The PDK used here is ASAP7 with modified .lib files: the timing, capacitance and power values were changed, while the .lef, .gds and wire RC files are unchanged. All results below are for the modified .lib, and differ from what the original PDK gives.

`src/rtl/vga_scan_timer_if.sv`:
```
// Signal bundle between the VGA scan timer, the frame buffer read port and the board pins.
// FRAME_IRQ exists only when VGA_FRAME_IRQ_EN is defined.
interface vga_scan_timer_if;
  logic [15:0] CONFIG_COLOURS;
  logic        VGA_DATA;
  logic        DPR_CLK;
  logic [14:0] VGA_ADDR;
  logic        VGA_HS;
  logic        VGA_VS;
  logic [7:0]  VGA_COLOUR;
`ifdef VGA_FRAME_IRQ_EN
  logic        FRAME_IRQ;

  modport master (
    input  CONFIG_COLOURS, VGA_DATA,
    output DPR_CLK, VGA_ADDR, VGA_HS, VGA_VS, VGA_COLOUR, FRAME_IRQ
  );

  modport slave (
    output CONFIG_COLOURS, VGA_DATA,
    input  DPR_CLK, VGA_ADDR, VGA_HS, VGA_VS, VGA_COLOUR, FRAME_IRQ
  );
`else
  modport master (
    input  CONFIG_COLOURS, VGA_DATA,
    output DPR_CLK, VGA_ADDR, VGA_HS, VGA_VS, VGA_COLOUR
  );

  modport slave (
    output CONFIG_COLOURS, VGA_DATA,
    input  DPR_CLK, VGA_ADDR, VGA_HS, VGA_VS, VGA_COLOUR
  );
`endif
endinterface

```
`src/rtl/vga_scan_timer.sv`:
```
// 640x480@60Hz VGA timing generator and 160x120 1-bit frame buffer reader with a 2-tick output pipeline.
// Optional FRAME_IRQ pulse at the start of vertical blank is enabled by defining VGA_FRAME_IRQ_EN.
module vga_scan_timer #(
  parameter logic [9:0] H_TOTAL   = 10'd800,
  parameter logic [9:0] H_SYNC    = 10'd96,
  parameter logic [9:0] H_DISP_ST = 10'd144,
  parameter logic [9:0] H_DISP_EN = 10'd784,
  parameter logic [9:0] V_TOTAL   = 10'd521,
  parameter logic [9:0] V_SYNC    = 10'd2,
  parameter logic [9:0] V_DISP_ST = 10'd31,
  parameter logic [9:0] V_DISP_EN = 10'd511
) (
  input  logic             CLK,
  input  logic             RESET,
  vga_scan_timer_if.master bus
);

  logic [1:0]  div_q, div_d;
  logic        dprClk_q, dprClk_d;
  logic [9:0]  hCnt_q, hCnt_d;
  logic [9:0]  vCnt_q, vCnt_d;
  logic [14:0] addr_q, addr_d;
  logic        hs1_q, hs1_d;
  logic        vs1_q, vs1_d;
  logic        vis1_q, vis1_d;
  logic        hs_q, hs_d;
  logic        vs_q, vs_d;
  logic [7:0]  colour_q, colour_d;

  logic        tick;
  logic        visibleNow;
  logic [7:0]  xPix;
  logic [6:0]  yPix;

  assign tick       = (div_q == 2'd3);
  assign visibleNow = (hCnt_q >= H_DISP_ST) && (hCnt_q < H_DISP_EN) &&
                      (vCnt_q >= V_DISP_ST) && (vCnt_q < V_DISP_EN);
  assign xPix       = 8'((hCnt_q - H_DISP_ST) >> 2);
  assign yPix       = 7'((vCnt_q - V_DISP_ST) >> 2);

  // Stage 1 registers address/sync/visible from the counters; stage 2 turns them into pin values.
  always_comb begin
    div_d    = div_q + 2'd1;
    dprClk_d = div_q[1];
    hCnt_d   = hCnt_q;
    vCnt_d   = vCnt_q;
    addr_d   = addr_q;
    hs1_d    = hs1_q;
    vs1_d    = vs1_q;
    vis1_d   = vis1_q;
    hs_d     = hs_q;
    vs_d     = vs_q;
    colour_d = colour_q;
    if (tick) begin
      if (hCnt_q == H_TOTAL - 10'd1) begin
        hCnt_d = '0;
        vCnt_d = (vCnt_q == V_TOTAL - 10'd1) ? 10'd0 : vCnt_q + 10'd1;
      end else begin
        hCnt_d = hCnt_q + 10'd1;
      end
      if (visibleNow) begin
        addr_d = {yPix, xPix};
      end
      hs1_d    = (hCnt_q >= H_SYNC);
      vs1_d    = (vCnt_q >= V_SYNC);
      vis1_d   = visibleNow;
      hs_d     = hs1_q;
      vs_d     = vs1_q;
      colour_d = vis1_q ? (bus.VGA_DATA ? bus.CONFIG_COLOURS[15:8] : bus.CONFIG_COLOURS[7:0])
                        : 8'h00;
    end
  end

  always_ff @(posedge CLK or negedge RESET) begin
    if (!RESET) begin
      div_q    <= '0;
      dprClk_q <= 1'b0;
      hCnt_q   <= '0;
      vCnt_q   <= '0;
      addr_q   <= '0;
      hs1_q    <= 1'b1;
      vs1_q    <= 1'b1;
      vis1_q   <= 1'b0;
      hs_q     <= 1'b1;
      vs_q     <= 1'b1;
      colour_q <= '0;
    end else begin
      div_q    <= div_d;
      dprClk_q <= dprClk_d;
      hCnt_q   <= hCnt_d;
      vCnt_q   <= vCnt_d;
      addr_q   <= addr_d;
      hs1_q    <= hs1_d;
      vs1_q    <= vs1_d;
      vis1_q   <= vis1_d;
      hs_q     <= hs_d;
      vs_q     <= vs_d;
      colour_q <= colour_d;
    end
  end

  assign bus.DPR_CLK    = dprClk_q;
  assign bus.VGA_ADDR   = addr_q;
  assign bus.VGA_HS     = hs_q;
  assign bus.VGA_VS     = vs_q;
  assign bus.VGA_COLOUR = colour_q;

`ifdef VGA_FRAME_IRQ_EN
  logic irq1_q, irq1_d;
  logic irq_q, irq_d;

  // Stage 2 output is only high on the tick edge itself, giving a single-CLK pulse.
  always_comb begin
    irq1_d = irq1_q;
    if (tick) begin
      irq1_d = (hCnt_q == 10'd0) && (vCnt_q == V_DISP_EN);
    end
    irq_d = tick && irq1_q;
  end

  always_ff @(posedge CLK or negedge RESET) begin
    if (!RESET) begin
      irq1_q <= 1'b0;
      irq_q  <= 1'b0;
    end else begin
      irq1_q <= irq1_d;
      irq_q  <= irq_d;
    end
  end

  assign bus.FRAME_IRQ = irq_q;
`endif

endmodule

```
`src/flat_wrapper.sv`:
```
// flat-port wrapper written by rule: the top's interface ports become plain ports
module vga_scan_timer_flat 
#(
  parameter logic [9:0] H_TOTAL   = 10'd800,
  parameter logic [9:0] H_SYNC    = 10'd96,
  parameter logic [9:0] H_DISP_ST = 10'd144,
  parameter logic [9:0] H_DISP_EN = 10'd784,
  parameter logic [9:0] V_TOTAL   = 10'd521,
  parameter logic [9:0] V_SYNC    = 10'd2,
  parameter logic [9:0] V_DISP_ST = 10'd31,
  parameter logic [9:0] V_DISP_EN = 10'd511
)
  (CLK, RESET, bus_CONFIG_COLOURS, bus_VGA_DATA, bus_DPR_CLK, bus_VGA_ADDR, bus_VGA_HS, bus_VGA_VS, bus_VGA_COLOUR);
  vga_scan_timer_if bus_i ();
  input  logic CLK;
  input  logic RESET;
  input wire logic [$bits(bus_i.CONFIG_COLOURS)-1:0] bus_CONFIG_COLOURS;
  input wire logic [$bits(bus_i.VGA_DATA)-1:0] bus_VGA_DATA;
  output wire logic [$bits(bus_i.DPR_CLK)-1:0] bus_DPR_CLK;
  output wire logic [$bits(bus_i.VGA_ADDR)-1:0] bus_VGA_ADDR;
  output wire logic [$bits(bus_i.VGA_HS)-1:0] bus_VGA_HS;
  output wire logic [$bits(bus_i.VGA_VS)-1:0] bus_VGA_VS;
  output wire logic [$bits(bus_i.VGA_COLOUR)-1:0] bus_VGA_COLOUR;
  assign bus_i.CONFIG_COLOURS = bus_CONFIG_COLOURS;
  assign bus_i.VGA_DATA = bus_VGA_DATA;
  assign bus_DPR_CLK = bus_i.DPR_CLK;
  assign bus_VGA_ADDR = bus_i.VGA_ADDR;
  assign bus_VGA_HS = bus_i.VGA_HS;
  assign bus_VGA_VS = bus_i.VGA_VS;
  assign bus_VGA_COLOUR = bus_i.VGA_COLOUR;
  vga_scan_timer #(.H_TOTAL(H_TOTAL), .H_SYNC(H_SYNC), .H_DISP_ST(H_DISP_ST), .H_DISP_EN(H_DISP_EN), .V_TOTAL(V_TOTAL), .V_SYNC(V_SYNC), .V_DISP_ST(V_DISP_ST), .V_DISP_EN(V_DISP_EN)) u_core (.CLK(CLK), .RESET(RESET), .bus(bus_i));
endmodule
```
`config.mk`:
```
export PLATFORM = asap7
export DESIGN_NAME = vga_scan_timer_flat
export DESIGN_NICKNAME = d
export VERILOG_FILES = /design/src/rtl/vga_scan_timer_if.sv /design/src/rtl/vga_scan_timer.sv /design/src/flat_wrapper.sv
export SDC_FILE = /design/constraint.sdc
export NUM_CORES = 1
export LEC_CHECK = 0
export ABC_AREA = 1
export BC_NLDM_LIB_FILES = /design/modified/asap7sc7p5t_AO_RVT_FF_nldm_211120.lib /design/modified/asap7sc7p5t_INVBUF_RVT_FF_nldm_220122.lib /design/modified/asap7sc7p5t_OA_RVT_FF_nldm_211120.lib /design/modified/asap7sc7p5t_SIMPLE_RVT_FF_nldm_211120.lib /design/modified/asap7sc7p5t_SEQ_RVT_FF_nldm_220123.lib
export CAP_MARGIN = 10
export CORE_MARGIN = 2
export CORE_UTILIZATION = 68
export CORNER = BC
export CTS_CLUSTER_DIAMETER = 15
export DETAILED_ROUTE_END_ITERATION = 10
export DONT_BUFFER_PORTS = 1
export PLACE_DENSITY = 0.87
export REMOVE_ABC_BUFFERS = 1
export SYNTH_ARGS = -nofsm -noshare
export SYNTH_HDL_FRONTEND = slang
export SYNTH_SLANG_ARGS = --single-unit
```
`constraint.sdc`:
```
# times in ps, capacitances in fF
create_clock -name CLK -period 320 [get_ports CLK]
set_clock_uncertainty 20 [all_clocks]
set_input_delay 32 -clock CLK [delete_from_list [all_inputs] [get_ports CLK]]
set_output_delay 32 -clock CLK [all_outputs]
set_load 2 [all_outputs]
```
`asap7_excerpts/config.mk`:
```
# Excerpt of asap7/config.mk
# A value set with ?= is a default, which the design's own settings replace.
export DONT_USE_CELLS          = *x1p*_ASAP7* *xp*_ASAP7*
export DONT_USE_CELLS          += SDF* ICG*
export PLACE_DENSITY ?= 0.60
export MIN_ROUTING_LAYER       ?= M2
export MIN_CLK_ROUTING_LAYER   ?= M4
export MAX_ROUTING_LAYER       ?= M7
```
`asap7_excerpts/tech.lef`:
```
# Excerpt of asap7/lef/asap7_tech_1x_201209.lef
LAYER M1
  TYPE ROUTING ;
  DIRECTION VERTICAL ;
  PITCH 0.036 ;
  WIDTH 0.018 ;
END M1
LAYER M2
  TYPE ROUTING ;
  DIRECTION HORIZONTAL ;
  WIDTH 0.018 ;
  PITCH 0.045 0.036 ;
END M2
LAYER M3
  TYPE ROUTING ;
  DIRECTION VERTICAL ;
  PITCH 0.036 ;
  WIDTH 0.018 ;
END M3
LAYER M4
  TYPE ROUTING ;
  DIRECTION HORIZONTAL ;
  PITCH 0.048 ;
  WIDTH 0.024 ;
END M4
LAYER M5
  TYPE ROUTING ;
  DIRECTION VERTICAL ;
  PITCH 0.048 ;
  WIDTH 0.024 ;
END M5
LAYER M6
  TYPE ROUTING ;
  DIRECTION HORIZONTAL ;
  PITCH 0.064 ;
  WIDTH 0.032 ;
END M6
LAYER M7
  TYPE ROUTING ;
  DIRECTION VERTICAL ;
  PITCH 0.064 ;
  WIDTH 0.032 ;
  TYPE ROUTING ;
  DIRECTION VERTICAL ;
END M7
# Excerpt of asap7/lef/asap7sc7p5t_28_R_1x_220121a.lef
SITE asap7sc7p5t
  CLASS CORE ;
  SIZE 0.054 BY 0.270 ;
END asap7sc7p5t
```
`asap7_excerpts/setRC.tcl`:
```
# Excerpt of asap7/setRC.tcl
# Resistance in kohm and capacitance in fF, per um of wire. Final timing uses extracted values instead.
set_layer_rc -layer M2 -resistance 4.62311E-02 -capacitance 1.84542E-01
set_layer_rc -layer M3 -resistance 3.63251E-02 -capacitance 1.53955E-01
set_layer_rc -layer M4 -resistance 2.03083E-02 -capacitance 1.89434E-01
set_layer_rc -layer M5 -resistance 1.93005E-02 -capacitance 1.71593E-01
set_layer_rc -layer M6 -resistance 1.18619E-02 -capacitance 1.76146E-01
set_layer_rc -layer M7 -resistance 1.25311E-02 -capacitance 1.47030E-01
set_wire_rc -signal -resistance 3.23151E-02 -capacitance 1.73323E-01
set_wire_rc -clock -resistance 5.13971E-02 -capacitance 1.44549E-01
```
`asap7_excerpts/modified/cells.lib`:
```
/* modified .lib: these are not the original PDK's values */
/* An excerpt, not the whole library; the values are the modified ones that the flow read. It holds,
   for a selection of cell families, the type with the most total area after synthesis of the first
   run. It also covers part of the worst setup path after layout of the first run. Delay tables are
   given for some arcs of that path, cut to the rows and columns near its slews and loads. Further
   tables are examples, with their first few index points only. Units and nominal conditions, the
   same in each file, are given once. Other cells, attributes and tables are omitted. */
/* /design/modified/asap7sc7p5t_AO_RVT_FF_nldm_211120.lib (modified) */
library (asap7sc7p5t_AO_RVT_FF_nldm_211120) {
  delay_model : table_lookup;
  capacitive_load_unit (1,ff);
  leakage_power_unit : "1pW";
  time_unit : "1ps";
  voltage_unit : "1V";
  nom_voltage : 0.77;
  lu_table_template (delay_template_7x7_x1) {
    variable_1 : input_net_transition;
    variable_2 : total_output_net_capacitance;
  }
  cell (AO21x1_ASAP7_75t_R) {
    area : 0.08748;
    leakage_power () {
      value : 32.806;
    }
    pin (Y) {
      direction : output;
      function : "(A1 * A2) + (B)";
      timing () {
        related_pin : "A1";
        timing_sense : positive_unate;
        timing_type : combinational;
        cell_rise (delay_template_7x7_x1) {
          index_1 ("5, 10");
          index_2 ("0.72, 1.44");
          values ( \
            "8.4908, 10.0572", \
            "9.09537, 10.6643" \
          );
        }
      }
    }
    pin (A1) {
      direction : input;
      capacitance : 0.632408;
    }
    pin (A2) {
      direction : input;
      capacitance : 0.646856;
    }
    pin (B) {
      direction : input;
      capacitance : 0.647152;
    }
  }
}
/* /design/modified/asap7sc7p5t_INVBUF_RVT_FF_nldm_220122.lib (modified) */
library (asap7sc7p5t_INVBUF_RVT_FF_nldm_211120) {
  lu_table_template (delay_template_7x7_x1) {
    variable_1 : input_net_transition;
    variable_2 : total_output_net_capacitance;
  }
  cell (BUFx2_ASAP7_75t_R) {
    area : 0.0729;
    leakage_power () {
      value : 62.6246;
    }
    pin (Y) {
      direction : output;
      function : "A";
      timing () {
        related_pin : "A";
        timing_sense : positive_unate;
        timing_type : combinational;
        cell_rise (delay_template_7x7_x1) {
          index_1 ("5, 10, 20");
          index_2 ("1.44, 2.88");
          values ( \
            "8.9831, 10.6021", \
            "10.0625, 11.6773", \
            "11.9754, 13.5801" \
          );
        }
      }
    }
    pin (A) {
      direction : input;
      capacitance : 0.571272;
    }
  }
  cell (INVx1_ASAP7_75t_R) {
    area : 0.04374;
    leakage_power () {
      value : 21.2005;
    }
    pin (Y) {
      direction : output;
      function : "!A";
    }
    pin (A) {
      direction : input;
      capacitance : 0.635856;
    }
  }
  cell (INVx2_ASAP7_75t_R) {
    area : 0.05832;
    pin (Y) {
      direction : output;
      function : "!A";
      timing () {
        related_pin : "A";
        timing_sense : negative_unate;
        timing_type : combinational;
        cell_rise (delay_template_7x7_x1) {
          index_1 ("40, 80");
          index_2 ("1.44, 2.88");
          values ( \
            "5.70856, 7.77457", \
            "7.6661, 10.4854" \
          );
        }
      }
    }
    pin (A) {
      direction : input;
      capacitance : 1.22802;
    }
  }
}
/* /design/modified/asap7sc7p5t_OA_RVT_FF_nldm_211120.lib (modified) */
library (asap7sc7p5t_OA_RVT_FF_nldm_211120) {
  lu_table_template (delay_template_7x7_x1) {
    variable_1 : input_net_transition;
    variable_2 : total_output_net_capacitance;
  }
  power_lut_template (power_template_7x7_x1) {
    variable_1 : input_transition_time;
    variable_2 : total_output_net_capacitance;
  }
  cell (OAI21x1_ASAP7_75t_R) {
    area : 0.11664;
    leakage_power () {
      value : 66.8495;
    }
    pin (Y) {
      direction : output;
      function : "(!A1 * !A2) + (!B)";
      timing () {
        related_pin : "A2";
        timing_sense : negative_unate;
        timing_type : combinational;
        cell_rise (delay_template_7x7_x1) {
          index_1 ("20, 40");
          index_2 ("0.72, 1.44");
          values ( \
            "6.05471, 7.29475", \
            "7.56367, 9.07793" \
          );
        }
        cell_fall (delay_template_7x7_x1) {
          index_1 ("5, 10, 20");
          index_2 ("1.44, 2.88, 5.76");
          values ( \
            "4.34642, 6.00535, 9.28587", \
            "4.91504, 6.58276, 9.87764", \
            "5.78789, 7.61868, 11.0347" \
          );
        }
      }
      internal_power () {
        related_pin : "B";
        when : "(!A1 * A2)";
        rise_power (power_template_7x7_x1) {
          index_1 ("5, 10, 20");
          index_2 ("0.72, 1.44");
          values ( \
            "0.461781, 0.47071", \
            "0.451083, 0.456471", \
            "0.451211, 0.4553" \
          );
        }
      }
    }
    pin (A1) {
      direction : input;
      capacitance : 1.30117;
    }
    pin (A2) {
      direction : input;
      capacitance : 1.13287;
    }
    pin (B) {
      direction : input;
      capacitance : 1.44783;
    }
  }
}
/* /design/modified/asap7sc7p5t_SIMPLE_RVT_FF_nldm_211120.lib (modified) */
library (asap7sc7p5t_SIMPLE_RVT_FF_nldm_250407) {
  lu_table_template (delay_template_7x7) {
    variable_1 : input_net_transition;
    variable_2 : total_output_net_capacitance;
  }
  power_lut_template (power_template_7x7) {
    variable_1 : input_transition_time;
    variable_2 : total_output_net_capacitance;
  }
  cell (AND3x1_ASAP7_75t_R) {
    area : 0.08748;
    cell_leakage_power : 28.3722;
    leakage_power () {
      value : 28.3722;
    }
    pin (Y) {
      direction : output;
      function : "(A * B * C)";
      timing () {
        related_pin : "A";
        timing_sense : positive_unate;
        timing_type : combinational;
        cell_rise (delay_template_7x7) {
          index_1 ("5, 10");
          index_2 ("0.72, 1.44");
          values ( \
            "11.0637, 12.8619", \
            "11.9458, 13.7339" \
          );
        }
      }
    }
    pin (A) {
      direction : input;
      capacitance : 0.516124;
    }
    pin (B) {
      direction : input;
      capacitance : 0.483833;
    }
    pin (C) {
      direction : input;
      capacitance : 0.509879;
    }
  }
  cell (NAND2x1_ASAP7_75t_R) {
    area : 0.08748;
    cell_leakage_power : 31.3998;
    leakage_power () {
      value : 31.3998;
    }
    pin (Y) {
      direction : output;
      function : "(!A) + (!B)";
    }
    pin (A) {
      direction : input;
      capacitance : 1.07898;
    }
    pin (B) {
      direction : input;
      capacitance : 1.08055;
    }
  }
  cell (NAND2x2_ASAP7_75t_R) {
    area : 0.1458;
    pin (Y) {
      direction : output;
      function : "(!A) + (!B)";
      timing () {
        related_pin : "A";
        timing_sense : negative_unate;
        timing_type : combinational;
        cell_rise (delay_template_7x7) {
          index_1 ("20, 40, 80, 160");
          index_2 ("2.88, 5.76, 11.52");
          values ( \
            "9.52568, 12.1985, 17.2348", \
            "12.6764, 16.1618, 21.7861", \
            "17.2574, 21.8392, 29.2085", \
            "24.1331, 30.1564, 39.7966" \
          );
        }
      }
    }
    pin (A) {
      direction : input;
      capacitance : 2.09909;
    }
    pin (B) {
      direction : input;
      capacitance : 2.22176;
    }
  }
  cell (NOR2x1_ASAP7_75t_R) {
    area : 0.08748;
    cell_leakage_power : 27.5237;
    leakage_power () {
      value : 27.5237;
    }
    pin (Y) {
      direction : output;
      function : "(!A * !B)";
      timing () {
        related_pin : "A";
        timing_sense : negative_unate;
        timing_type : combinational;
        cell_rise (delay_template_7x7) {
          index_1 ("5, 10");
          index_2 ("0.72, 1.44");
          values ( \
            "4.8051, 6.14292", \
            "5.6682, 7.04872" \
          );
        }
      }
      internal_power () {
        related_pin : "B";
        rise_power (power_template_7x7) {
          index_1 ("5, 10");
          index_2 ("0.72, 1.44");
          values ( \
            "0.769266, 0.787043", \
            "0.7495, 0.764243" \
          );
        }
      }
    }
    pin (A) {
      direction : input;
      capacitance : 0.882446;
    }
    pin (B) {
      direction : input;
      capacitance : 0.894394;
    }
  }
  cell (OR4x1_ASAP7_75t_R) {
    area : 0.10206;
    cell_leakage_power : 49.8518;
    leakage_power () {
      value : 49.8518;
    }
    pin (Y) {
      direction : output;
      function : "(A) + (B) + (C) + (D)";
      timing () {
        related_pin : "A";
        timing_sense : positive_unate;
        timing_type : combinational;
        cell_rise (delay_template_7x7) {
          index_1 ("5, 10, 20");
          index_2 ("0.72, 1.44, 2.88");
          values ( \
            "8.45804, 10.2044, 13.4796", \
            "9.66655, 11.415, 14.6997", \
            "11.3324, 13.1158, 16.4285" \
          );
        }
      }
    }
    pin (A) {
      direction : input;
      capacitance : 0.518975;
    }
    pin (B) {
      direction : input;
      capacitance : 0.48478;
    }
    pin (C) {
      direction : input;
      capacitance : 0.483744;
    }
    pin (D) {
      direction : input;
      capacitance : 0.49805;
    }
  }
  cell (TIEHIx1_ASAP7_75t_R) {
    area : 0.04374;
    cell_leakage_power : 0.441071;
    leakage_power () {
      value : 0.441071;
    }
    pin (H) {
      direction : output;
      function : "1";
    }
  }
  cell (XOR2x2_ASAP7_75t_R) {
    area : 0.16038;
    cell_leakage_power : 111.981;
    leakage_power () {
      value : 111.981;
    }
    pin (Y) {
      direction : output;
      function : "(A * !B) + (!A * B)";
      timing () {
        related_pin : "A";
        timing_sense : non_unate;
        timing_type : combinational;
        cell_rise (delay_template_7x7) {
          index_1 ("5, 10");
          index_2 ("1.44, 2.88");
          values ( \
            "22.7668, 25.3148", \
            "24.2129, 26.765" \
          );
        }
      }
    }
    pin (A) {
      direction : input;
      capacitance : 1.07549;
    }
    pin (B) {
      direction : input;
      capacitance : 1.16828;
    }
  }
}
/* /design/modified/asap7sc7p5t_SEQ_RVT_FF_nldm_220123.lib (modified) */
library (asap7sc7p5t_SEQ_RVT_FF_nldm_220123) {
  lu_table_template (delay_template_7x7) {
    variable_1 : input_net_transition;
    variable_2 : total_output_net_capacitance;
  }
  power_lut_template (passive_power_template_7x1) {
    variable_1 : input_transition_time;
  }
  cell (DFFASRHQNx1_ASAP7_75t_R) {
    area : 0.37908;
    leakage_power () {
      value : 131.563;
    }
    pin (QN) {
      direction : output;
      function : "IQN";
      timing () {
        related_pin : "CLK";
        timing_sense : non_unate;
        timing_type : rising_edge;
        cell_fall (delay_template_7x7) {
          index_1 ("20, 40, 80");
          index_2 ("2.88, 5.76, 11.52");
          values ( \
            "44.4562, 52.8351, 66.3484", \
            "48.0559, 56.4416, 69.9631", \
            "52.8512, 61.233, 74.769" \
          );
        }
      }
    }
    pin (CLK) {
      direction : input;
      capacitance : 0.513215;
      internal_power () {
        when : "(!D * !RESETN * !SETN * !QN)";
        rise_power (passive_power_template_7x1) {
          index_1 ("5, 10");
          values ( \
            "0.478335, 0.471414" \
          );
        }
      }
    }
    pin (D) {
      direction : input;
      capacitance : 0.635898;
    }
    pin (RESETN) {
      direction : input;
      capacitance : 0.818967;
    }
    pin (SETN) {
      direction : input;
      capacitance : 1.18775;
    }
    ff (IQN,IQNN) {
      clear : "!SETN";
      clocked_on : "CLK";
      next_state : "!D";
      preset : "!RESETN";
    }
  }
}
```
# results with the modified .lib
The excerpt's cells in the synthesized netlist of the first run

Instances and area:

| library cell     | count | area of all instances (um2) |
|---|---|---|
| DFFASRHQNx1      | 51    | 19.333 |
| OAI21x1          | 43    | 5.016 |
| NOR2x1           | 40    | 3.499 |
| INVx1            | 63    | 2.756 |
| XOR2x2           | 13    | 2.085 |
| NAND2x1          | 19    | 1.662 |
| AO21x1           | 16    | 1.400 |
| NAND2x2          | 4     | 0.583 |
| AND3x1           | 5     | 0.437 |
| BUFx2            | 4     | 0.292 |
| INVx2            | 2     | 0.117 |
| OR4x1            | 1     | 0.102 |
| TIEHIx1          | 1     | 0.044 |
| other types (15) | 41    | 5.424 |
| total            | 303   | 42.749 |

Slew, load and delay along the final worst setup path of the first run

Loads are pin plus wire capacitance. Wire resistance can move a delay away from a plain table lookup.

Kind: register -> register
Clock arrival at the launching flip-flop: 27.7 ps

Arc by arc:

| library cell | arc       | edges        | input wire delay (ps) | input slew (ps) | fanout | output load (fF) | cell delay (ps) |
|---|---|---|---|---|---|---|---|
| DFFASRHQNx1  | CLK to QN | rise to fall | 0.0                   | 22.7            | 6      | 6.98             | 56.0 |
| NAND2x2      | A to Y    | fall to rise | 0.3                   | 41.6            | 5      | 5.27             | 15.7 |
| OAI21x1      | A2 to Y   | rise to fall | 0.3                   | 18.3            | 4      | 5.26             | 10.1 |
| NAND3x1      | A to Y    | fall to rise | 0.3                   | 16.5            | 1      | 1.58             | 8.6 |
| OAI21x1      | B to Y    | rise to fall | 0.1                   | 17.6            | 16     | 22.31            | 28.9 |
| INVx2        | A to Y    | fall to rise | 2.3                   | 63.2            | 1      | 2.25             | 8.2 |
| NAND2x2      | A to Y    | rise to fall | 0.2                   | 10.3            | 15     | 18.86            | 14.9 |
| OAI21x1      | A2 to Y   | fall to rise | 2.8                   | 33.3            | 1      | 0.84             | 7.3 |

Data arrival time: 183.7 ps
Required time: 316.9 ps
Setup slack: 133.1 ps

# results with the modified .lib
==> metrics.md, run 1 <==
| Metric | Value |
|---|---|
| Status | finished clean |
| Largest net degree at the start of global routing | 52 |
| Worst endpoint required time | 317 ps |
| CP max FO | 16 |
| DR pass1 iterations | 2 |
| Gpl congestion | 0.552 |
| Max-cap check violation count | 0 |
| Least-Margin Pin Slew | 129 ps |
| Worst-path clk slew | 24 ps |
| FF+latch area | 19.3 um^2 |
| Synth cell types | 28 |
| Synth warnings | 1 |
| Final Util | 81.6% |
| CP Cell Sequence | NAND2x2 > OAI21x1 > NAND3x1 > OAI21x1 > INVx2 > NAND2x2 > OAI21x1 |
| TritonCTS clock tree | done |
| Multi-input gate area | 19.6 um^2 |
| Area delta synth->final | 13.0% |
| Slowest cell delay on critical path | 56 ps |
| DR WL M4 | 72 um |
| Critical path depth in cells | 7 |
| Top delay family on crit path | flip-flops |
| Crit path DAT | 184 ps |
| Final Hold Fails | 0 |
| Detailed Route Iter0 Violations | 66 |
| Hold path startpoint | bus_VGA_DATA |
| Startpoint type of the worst setup path | register |
| Total number of vias | 2722 |
| Area share of the largest cell type after synthesis | 45.2% |
| Post-synth top area cell | DFFASRHQNx1 |
| Die W | 11.9 um |
| Commonest non-fill, non-tap cell in the layout | INVx1 |
| Commonest cells after routing, fill and taps aside | 63 x INVx1, 51 x DFFASRHQNx1, 51 x TIEHIx1 |
| Postcts setup bufs | 0 |
| Final setup fails | 0 |
| CTS Sinks | 51 |
| Vias per inst | 6.27 |
| Final Cycle Share | 58.4% |
| R2R cell count | 7 |
| Area after DPL | 45.7 um^2 |
| Slew headroom | 59.6% |
| Row cnt | 28 |
| TritonCTS Buffers | 5 |
| Most common flop cell mapped by yosys | DFFASRHQNx1 |
| I/O Buffers | 0 |
| Leak Pwr | 13.8 nW |
| Synth Instances | 303 |
| Post-route minimum period | 187 ps |
| PD cells | 6880 nW/um^2 |
| Largest cells by area after synthesis | DFFASRHQNx1 45%, OAI21x1 12%, NOR2x1 8.2%, INVx1 6.4%, XOR2x2 4.9% |
| Kind of critical path | register to register |
| M2 WL | 241 um |
| Mapped Area | 42.7 um^2 |
| Synth async-reset ratio | 100% |
| Final total power | 0.332 mW |
| Core area | 59.2 um^2 |
| DR WL/cell | 1.76 um |
| Fin area | 48.3 um^2 |
| DP Wirelength | 569 um |
| Gr ovfl total | 0 |
| WL final | 766 um |
| CP most frequent cell | OAI21x1 |
| First-pass GRT wire length | 1250 um |
| Yosys reg bits | 51 |
| Root buffer cell | BUFx2 |
| RSZ-0062 raised after global routing | false |
| Hold Crit Depth | 4 |
| Fillers | 279 |
| Top sig layer | M5 |
| # DRC | 0 |
| Slowest cell on the critical path | DFFASRHQNx1 |
| Length of routed M3 wiring | 398 um |
| Layout Nets | 397 |
| Die area | 142 um^2 |
| Setup tns final | 0 ps |
| H-tree depth | 2 |
| Clock Latency Late Sink | 29 ps |
| FMAX | 5350 MHz |
| Setup crit start | u_core.hCnt_q[4]$_DFFE_PN0P_ |
| Die extent in y | 11.9 um |
| Longest Clk Path Bufs | 2 |
| Crit. End Element | register |
| Buf/Inv on CP | 1 |
| I/O Pins | 45 |
| CTS Hold Bufs | 25 |
| Hold Crit Class | input pin to register |
| R2r startpoint | u_core.hCnt_q[4]$_DFFE_PN0P_ |
| Max VDD drop | 0.00226 V |
| Sequential share of the synthesized area | 45.2% |
| Vias in the first global route | 2607 |
| Post-route ant nets | 0 |
| PostCTS Resize Cnt | 0 |
| Layout cell share with drive strength beyond 1 | 17.5% |
| Max Slew Vio Count | 0 |
| All-layer global routing usage | 6.88% |
| Initial Util | 72.2% |
| ANT cells | 0 |
| Synthesized area per cell | 0.141 um^2 |
-- cells in the mapped netlist, types with 2 or more instances --
master and count:
INVx1 63, DFFASRHQNx1 51, OAI21x1 43, NOR2x1 40, NAND2x1 19, AO21x1 16
XOR2x2 13, AO22x1 8, NAND3x1 6, AND3x1 5, OA21x2 5, AND2x2 4
AOI21x1 4, BUFx2 4, NAND2x2 4, NOR2x2 3, AOI22x1 2, INVx2 2
NOR3x1 2
-- where the power goes --
part,leakage (nW),total (mW),internal (mW),switching [mW]
Clock,0.423,0.121,0.0465,0.0741
Sequential,3.57,0.190,0.190,0
Combinational,9.82,0.0217,0.00765,0.0141
-- sequential cells by signal, indices dropped and copies added (netlist names) --
name	cells
u_core.vs1_q	1
u_core.vCnt_q	10
u_core.bus.VGA_VS	1
u_core.hCnt_q	10
u_core.hs1_q	1
u_core.div_q	2
u_core.bus.VGA_HS	1
u_core.vis1_q	1
u_core.bus.VGA_COLOUR	8
u_core.bus.VGA_ADDR	15
u_core.bus.DPR_CLK	1
-- logic make-up (layout without fill, tap and decap cells) --
group / count (synthesis) / count (layout) / share of synthesized area, %
other: 1 / 51 / 0.102
buffers and inverters: 73 / 98 / 8.83
xor gates and xnor gates: 14 / 14 / 5.25
DFF: 51 / 51 / 45.2
AOI/OAI and AO/OA: 80 / 80 / 21.0
and+or+nand+nor: 84 / 84 / 19.5
-- tightest hold or removal path: stages --
cell and delay, ps:
AO21x1 9, BUFx2 8, AO22x1 9, BUFx2 9
-- worst paths after layout --
check | to | slack (ps)
setup / recovery | u_core.bus.VGA_ADDR[3]$_DFFE_PN0P_ | 133
hold / removal | u_core.bus.VGA_COLOUR[5]$_DFFE_PN0P_ | 5
setup reg to reg | u_core.bus.VGA_ADDR[3]$_DFFE_PN0P_ | 133
hold reg to reg | u_core.bus.VGA_ADDR[7]$_DFFE_PN0P_ | 11
max in group asynchronous | u_core.hs1_q$_DFFE_PN1P_ | 217
min in group asynchronous | u_core.vCnt_q[9]$_DFFE_PN0P_ | 8
-- metrics by stage --
step	setup slack (ps)	cells	hold slack, ps
finish	133	434	5.14
global route	127	434	4.87
CTS	135	433	1.71
detailed placement	139	401	-1.24
global placement	141	401	-0.781
floorplan	148	345	-10.4
-- metal layers --
| metal | up-vias | GRT usage (%) |
|---|---|---|
| M2 | 1473 | 14.1 |
| M6 | 0 | 0 |
| M1 | 1039 | - |
| M5 | 0 | 2.58 |
| M4 | 42 | 2.09 |
| M7 | - | 0 |
| M3 | 168 | 14.7 |
-- cell type report --
cell class                      count  share of cell area (%)
Sequential cell                    51                    40.0
Tie cell                           51                    4.62
Tap cell                           56                    3.38
Clock buffer                        6                    1.42
Multi-Input combinational cell    178                    40.6
Clock inverter                      1                   0.151
Inverter                           65                    5.94
Timing Repair Buffer               26                    3.92
Power figures use the tool's default switching activity.
==> run 2: changes to the inputs <==
--- a/config.mk
+++ b/config.mk
@@ -5,16 +5,16 @@
 export SDC_FILE = /design/constraint.sdc
 export NUM_CORES = 1
 export LEC_CHECK = 0
-export ABC_AREA = 1
+export ABC_AREA = 0
 export BC_NLDM_LIB_FILES = /design/modified/asap7sc7p5t_AO_RVT_FF_nldm_211120.lib /design/modified/asap7sc7p5t_INVBUF_RVT_FF_nldm_220122.lib /design/modified/asap7sc7p5t_OA_RVT_FF_nldm_211120.lib /design/modified/asap7sc7p5t_SIMPLE_RVT_FF_nldm_211120.lib /design/modified/asap7sc7p5t_SEQ_RVT_FF_nldm_220123.lib
 export CAP_MARGIN = 10
 export CORE_MARGIN = 2
-export CORE_UTILIZATION = 68
+export CORE_UTILIZATION = 63
 export CORNER = BC
 export CTS_CLUSTER_DIAMETER = 15
 export DETAILED_ROUTE_END_ITERATION = 10
 export DONT_BUFFER_PORTS = 1
-export PLACE_DENSITY = 0.87
+export PLACE_DENSITY = 0.81
 export REMOVE_ABC_BUFFERS = 1
 export SYNTH_ARGS = -nofsm -noshare
 export SYNTH_HDL_FRONTEND = slang
==> constraint.sdc (replaced) <==
# times in ps, capacitances in fF
create_clock -name CLK -period 180 [get_ports CLK]
set_clock_uncertainty 20 [all_clocks]
set_input_delay 18 -clock CLK [delete_from_list [all_inputs] [get_ports CLK]]
set_output_delay 18 -clock CLK [all_outputs]
set_load 2 [all_outputs]
# results with the modified .lib
==> run 2 against run 1 <==
  * The flow now finishes with violations (setup timing)
  * Clock-buffer cell count grew 1
  * Core utilization grew 1.2 points
  * Final cell count grew 5.3%
  * Hold slack lost 3.7 ps
  * Fmax grew 1.5%
  * Cell area grew 6.6%
  * Global-route usage grew 0.56 points
  * Power grew 83%
  * Wire length grew 16%
==> metrics.md, run 2 <==
| Metric | Value |
|---|---|
| Status | finished, violations left |
| Failing checks | setup timing |
| Crit. End Element | register |
| Slowest cell delay on critical path | 40 ps |
| Post-route ant nets | 0 |
| Largest cells by area after synthesis | DFFASRHQNx1 48%, XOR2x2 5.9%, INVx1 4.3%, OA21x2 4.3%, AND4x1 3.5% |
| Final setup fails | 5 |
| Die area | 145 um^2 |
| DR WL M4 | 108 um |
| Row cnt | 29 |
| DR WL/cell | 1.95 um |
| Hold Crit Class | input pin to register |
| Crit path DAT | 181 ps |
| Largest net degree at the start of global routing | 34 |
| Sequential share of the synthesized area | 47.7% |
| Total number of vias | 2944 |
| Simple-gate share of the synthesized area | 17.5% |
| Root buffer cell | BUFx2 |
| Top cells by count, synth | 51 x DFFASRHQNx1, 40 x INVx1, 18 x BUFx2 |
| Final total power | 0.608 mW |
| I/O Buffers | 0 |
| Worst-path clk slew | 23 ps |
| Synthesized area per cell | 0.153 um^2 |
| PD cells | 11800 nW/um^2 |
| CTS Sinks | 51 |
| WL final | 890 um |
| Kind of critical path | register to register |
| Synth warnings | 1 |
| Commonest non-fill, non-tap cell in the layout | BUFx2 |
| I/O Pins | 45 |
| CP Cell Sequence | OR5x1 > OR3x2 > OR5x1 > XOR2x2 |
| Most common flop cell mapped by yosys | DFFASRHQNx1 |
| Worst setup margin | -4.11 ps |
| Number of flip-flops in the largest register | 15 |
| R2r startpoint | u_core.hCnt_q[0]$_DFFE_PN0P_ |
| CP most frequent cell | OR5x1 |
| Area share of the largest cell type after synthesis | 47.7% |
| FMAX | 5430 MHz |
| Adder-cell area share of the yosys netlist | 0% |
| Area delta synth->final | 27.0% |
| Synth Instances | 265 |
| Layout cell share with drive strength beyond 1 | 41.1% |
| All-layer global routing usage | 7.44% |
| XOR/XNOR Fraction of Synth Area | 9.09% |
| Hold path startpoint | bus_CONFIG_COLOURS[1] |
| Gpl congestion | 0.553 |
| Fin area | 51.5 um^2 |
| Vias per inst | 6.44 |
| Post-route minimum period | 184 ps |
| Detailed Route Iter0 Violations | 42 |
| DP Wirelength | 589 um |
| # DRC | 0 |
| Final Hold Slack | 1.46 ps |
| Setup WS pre-CTS | -2.53 ps |
| Initial Util | 65.3% |
| Die extent in y | 12.0 um |
| Max-cap check violation count | 0 |
| Area after DPL | 46.0 um^2 |
| Leak Pwr | 18.9 nW |
| Least-Margin Pin Slew | 73.1 ps |
| ANT cells | 0 |
| Commonest cells after routing, fill and taps aside | 64 x BUFx2, 51 x DFFASRHQNx1, 51 x TIEHIx1 |
| Synth cell types | 28 |
| Final Cycle Share | 102% |
| TritonCTS clock tree | done |
| Slowest cell on the critical path | DFFASRHQNx1 |
| Yosys reg bits | 51 |
| Gr ovfl total | 0 |
| Most common cell in the synthesized netlist | DFFASRHQNx1 |
| Fillers | 248 |
| Post-synthesis compound-gate area fraction | 17.6% |
| Max Slew Vio Count | 0 |
| Startpoint type of the worst setup path | register |
| Vias in the first global route | 2888 |
| Setup crit start | u_core.hCnt_q[0]$_DFFE_PN0P_ |
| Slew headroom | 77.2% |
| Longest Clk Path Bufs | 2 |
| DR pass1 iterations | 3 |
| Length of routed M3 wiring | 480 um |
| Worst endpoint required time | 176 ps |
| Mapped Area | 40.6 um^2 |
| RSZ-0062 raised after global routing | true |
| TritonCTS Buffers | 5 |
| Largest family of logic cells by synthesized area | compound AO/OA/AOI/OAI gates |
| Post-synth top area cell | DFFASRHQNx1 |
| Max VDD drop | 0.00453 V |
| Final Hold Fails | 0 |
| Synth async-reset ratio | 100% |
| First-pass GRT wire length | 1430 um |
| Clock Latency Late Sink | 29 ps |
| Top delay family on crit path | simple AND/OR/NAND/NOR gates |
| Buf/Inv on CP | 0 |
| Setup tns final | -16.0 ps |
| Layout Nets | 418 |
| H-tree depth | 2 |
| M2 WL | 260 um |
| Die W | 12.0 um |
| Core area | 62.2 um^2 |
| CP max FO | 6 |
==> run 2: cell types whose count changed after synthesis, moves of 6 or more <==
cell,previous run,this run
OAI21x1,43,6
NOR2x1,40,4
INVx1,63,40
AND4x1,0,14
BUFx2,4,18
OA21x2,5,17
OR3x1,0,12
AO21x1,16,8
AO22x1,8,0
OAI22x1,1,9
OR5x1,0,7
XNOR2x2,1,8
OR2x2,0,6
==> run 2: layer usage <==
layer	up-vias	track usage, %
M3	225	17.0
M4	35	1.62
M5	2	2.63
M2	1579	14.6
M1	1103	-
M6	0	0
M7	-	0
==> run 2: worst paths after layout <==
| kind | endpoint | slack (ps) | cells past startpoint |
|---|---|---|---|
| setup / recovery | u_core.vCnt_q[7]$_DFFE_PN0P_ | -4 | 4 |
| hold / removal | u_core.bus.VGA_COLOUR[1]$_DFFE_PN0P_ | 1 | 7 |
| setup reg to reg | u_core.vCnt_q[7]$_DFFE_PN0P_ | -4 | 4 |
| hold reg to reg | u_core.vis1_q$_DFFE_PN0P_ | 11 | 1 |
| max in group asynchronous | u_core.hs1_q$_DFFE_PN1P_ | 83 | 8 |
| min in group asynchronous | u_core.bus.VGA_HS$_DFFE_PN1P_ | 6 | 7 |
==> run 2: per-stage QoR <==
stage,cells,util (%)
2_1_floorplan,295,-
3_3_place_gp,386,74.0
3_5_place_dp,386,74.0
4_1_cts,454,82.4
5_1_grt,457,82.9
6_report,457,82.9
==> run 2: worst register-to-register path: stages, from the launching register on <==
cell         delay [ps]
DFFASRHQNx1          40
OR5x1                32
OR3x2                27
OR5x1                29
XOR2x2               24
==> run 2: area by class of cell <==
type | instances | area (um^2) | share of cell area (%)
clock buffers | 7 | 0.714 | 1.39
flip-flops and latches | 51 | 19.3 | 37.5
multi-input cells | 153 | 18.0 | 34.9
repair buffers | 97 | 7.80 | 15.1
tie cells | 51 | 2.23 | 4.33
inverters | 40 | 1.75 | 3.40
well taps | 58 | 1.69 | 3.28
==> run 2: cells by family (layout without fill, tap and decap cells) <==
kind of cell / Yosys count / in the layout
and+or+nand+nor: 73 / 73
other: 1 / 51
AOI/OAI and AO/OA: 57 / 57
DFF: 51 / 51
xor gates and xnor gates: 23 / 23
buffers and inverters: 60 / 144
==> run 2: where the power goes <==
group          total (mW)  leakage (nW)  internal, mW  switching [mW]
Combinational      0.0594          14.9        0.0253          0.0341
Sequential          0.338          3.57         0.338               0
Clock               0.211         0.384        0.0809           0.130
==> run 2: repair_timing <==
item                                    in CTS  in global routing
gates cloned                                 1                  0
setup buffers                                2                  3
hold buffers                                58                  0
endpoints found under the hold margin       59                  0
endpoints found under the setup margin       6                 19
pin swaps                                    4                  6
resized for setup                            1                  1
==> run 3: changes to the inputs <==
--- a/config.mk
+++ b/config.mk
@@ -8,13 +8,12 @@
 export ABC_AREA = 0
 export BC_NLDM_LIB_FILES = /design/modified/asap7sc7p5t_AO_RVT_FF_nldm_211120.lib /design/modified/asap7sc7p5t_INVBUF_RVT_FF_nldm_220122.lib /design/modified/asap7sc7p5t_OA_RVT_FF_nldm_211120.lib /design/modified/asap7sc7p5t_SIMPLE_RVT_FF_nldm_211120.lib /design/modified/asap7sc7p5t_SEQ_RVT_FF_nldm_220123.lib
 export CAP_MARGIN = 10
-export CORE_MARGIN = 2
-export CORE_UTILIZATION = 63
+export CORE_UTILIZATION = 57
 export CORNER = BC
 export CTS_CLUSTER_DIAMETER = 15
 export DETAILED_ROUTE_END_ITERATION = 10
 export DONT_BUFFER_PORTS = 1
-export PLACE_DENSITY = 0.81
+export PLACE_DENSITY = 0.78
 export REMOVE_ABC_BUFFERS = 1
 export SYNTH_ARGS = -nofsm -noshare
 export SYNTH_HDL_FRONTEND = slang
==> constraint.sdc (replaced) <==
# times in ps, capacitances in fF
create_clock -name CLK -period 160 [get_ports CLK]
set_clock_uncertainty 20 [all_clocks]
set_input_delay 16 -clock CLK [delete_from_list [all_inputs] [get_ports CLK]]
set_output_delay 16 -clock CLK [all_outputs]
set_load 2 [all_outputs]
# results with the modified .lib
==> run 3 against run 2 <==
  * The flow still finishes with violations (setup timing)
  * Cell area rose by 5.7%
  * Fmax rose by 2.5%
  * Register-to-register slack lost 16 ps
  * Power rose by 20%
  * Sequential share of layout area fell by 2.0 points
  * Core utilization fell by 2.6 points
  * Critical endpoint is now u_core.vCnt_q[1]$_DFFE_PN0P_
==> metrics.md, run 3 (synthesis gave the netlist of run 2 again) <==
| Metric | Value |
|---|---|
| Vias in the first global route | 2952 |
| Length of routed M3 wiring | 481 um |
| Area delta synth->final | 34.2% |
| Commonest non-fill, non-tap cell in the layout | BUFx2 |
| ANT cells | 0 |
| CP Cell Sequence | OR5x1 > OR3x1 > BUFx6f > BUFx6f > OR3x1 > XOR2x2 |
| Post-route ant nets | 0 |
| Largest net degree at the start of global routing | 48 |
| Clock power share | 38.1% |
| Root buffer cell | BUFx2 |
| Max Slew Vio Count | 0 |
| Crit path DAT | 178 ps |
| Core area | 67.8 um^2 |
| Final setup fails | 28 |
| Crit. End Element | register |
| Slew headroom | 63.9% |
| Sw Share | 27.6% |
| Final Cycle Share | 112% |
| Layout Nets | 442 |
| TritonCTS Buffers | 5 |
| H-tree depth | 2 |
| Worst setup margin | -19.6 ps |
| Buf/Inv on CP | 2 |
| FMAX | 5570 MHz |
| Die W | 10.4 um |
| Commonest cells after routing, fill and taps aside | 70 x BUFx2, 51 x DFFASRHQNx1, 51 x TIEHIx1 |
| CP max FO | 5 |
| Clock Latency Late Sink | 31 ps |
| Max VDD drop | 0.00592 V |
| Detailed Route Iter0 Violations | 60 |
| Initial Util | 59.8% |
| Top sig layer | M5 |
| Fillers | 260 |
| Row cnt | 30 |
| Leak Pwr | 22.2 nW |
| M2 WL | 265 um |
| Combinational power share | 9.9% |
| Final Hold Fails | 0 |
| Startpoint type of the worst setup path | register |
| CTS Sinks | 51 |
| Gpl congestion | 0.549 |
| Number of flip-flops in the largest register | 15 |
| All-layer global routing usage | 10.6% |
| Layout cell share with drive strength beyond 1 | 44.3% |
| Total number of vias | 3199 |
| Slowest cell delay on critical path | 39 ps |
| TritonCTS clock tree | done |
| Final Util | 80.3% |
| Failing checks | setup timing |
| First-pass GRT wire length | 1480 um |
| RSZ-0062 raised after global routing | true |
| Slowest cell on the critical path | DFFASRHQNx1 |
| DP Wirelength | 530 um |
| PD cells | 13400 nW/um^2 |
| Setup tns final | -352 ps |
| DR pass1 iterations | 2 |
| Top delay family on crit path | simple AND/OR/NAND/NOR gates |
| Longest Clk Path Bufs | 2 |
| Vias per inst | 6.61 |
| Sequential share of power | 52.0% |
| Worst endpoint required time | 158 ps |
| Int Pwr | 0.529 mW |
| Hold Crit Class | input pin to asynchronous set/reset pin |
| I/O Pins | 45 |
| Gr ovfl total | 0 |
| Max-cap check violation count | 0 |
| Kind of critical path | register to register |
| Post-route minimum period | 180 ps |
| Status | finished, violations left |
| Least-Margin Pin Slew | 116 ps |
| Worst-path clk slew | 27 ps |
| P_sw | 0.202 mW |
| WL final | 903 um |
| DR WL M4 | 114 um |
| Die area | 109 um^2 |
| I/O Buffers | 0 |
| DR WL/cell | 1.87 um |
| # DRC | 0 |
| Die extent in y | 10.4 um |
## run 3: changes by cell type in the layout (fill, tap and decap cells not counted), sizes merged
cell / previous run / this run
BUF: 104 / 129
## run 3: power by group through the flow
stage	clock (mW)	combinational, mW	sequential, mW
global route	0.292	0.0762	0.380
finish	0.278	0.0726	0.380
CTS	0.275	0.0688	0.380
detailed placement	0	0.0243	0.393
global placement	0	0.0242	0.393
floorplan	0	0.0238	0.393
## run 3: worst paths after layout
| path | endpoint | depth (start not counted) | start | slack, ps |
|---|---|---|---|---|
| max | u_core.vCnt_q[1]$_DFFE_PN0P_ | 6 | u_core.hCnt_q[0]$_DFFE_PN0P_ | -20 |
| max in group asynchronous | u_core.bus.VGA_ADDR[8]$_DFFE_PN0P_ | 7 | RESET | 66 |
| min | u_core.bus.VGA_HS$_DFFE_PN1P_ | 7 | RESET | 2 |
| max reg2reg | u_core.vCnt_q[1]$_DFFE_PN0P_ | 6 | u_core.hCnt_q[0]$_DFFE_PN0P_ | -20 |
| min in group CLK | u_core.bus.VGA_COLOUR[5]$_DFFE_PN0P_ | 8 | bus_CONFIG_COLOURS[5] | 5 |
| min reg2reg | u_core.vis1_q$_DFFE_PN0P_ | 1 | u_core.vis1_q$_DFFE_PN0P_ | 12 |
## run 3: cell type report
| cell class | instances | area, um^2 | area share, % |
|---|---|---|---|
| Inverter | 40 | 1.75 | 3.21 |
| Tap cell | 60 | 1.75 | 3.21 |
| Clock buffer | 8 | 0.919 | 1.69 |
| Timing Repair Buffer | 121 | 10.5 | 19.2 |
| Tie cell | 51 | 2.23 | 4.10 |
| Multi-Input combinational cell | 153 | 18.0 | 33.1 |
| Sequential cell | 51 | 19.3 | 35.5 |
## run 3: tightest hold or removal path: stages
cell and delay [ps]:
BUFx2 7, BUFx2 8, BUFx2 8, BUFx2 8, BUFx2 8, BUFx2 8, BUFx2 12
## run 3: layer usage
layer / global-route usage (%) / up-vias
M1: - / 1152
M5: 4.19 / 0
M2: 22.0 / 1726
M3: 23.4 / 284
M4: 1.96 / 37
M6: 0 / 0
M7: 0 / -
## run 3: through the flow
step / std cells / worst slack (ps) / hold WS [ps] / cell area (um^2) / power (mW)
after floorplan: 295 / -78.6 / -26.4 / 41.3 / 0.417
after global placement: 400 / -19.4 / -16.7 / 47.2 / 0.417
after detailed placement: 400 / -20.9 / -17.2 / 47.2 / 0.417
after CTS: 483 / -17.9 / 2.14 / 54.3 / 0.724
after global routing: 484 / -20.9 / 1.53 / 54.4 / 0.748
final: 484 / -19.6 / 1.62 / 54.4 / 0.731
## run 3: repair_timing
item | 4_1_cts | 5_1_grt
hold buffers | 65 | 0
gates resized for setup | 13 | 3
pin swaps | 37 | 2
setup endpoints to repair | 30 | 28
cloned | 1 | 0
setup buffers | 11 | 2
endpoints found under the hold margin | 59 | 0
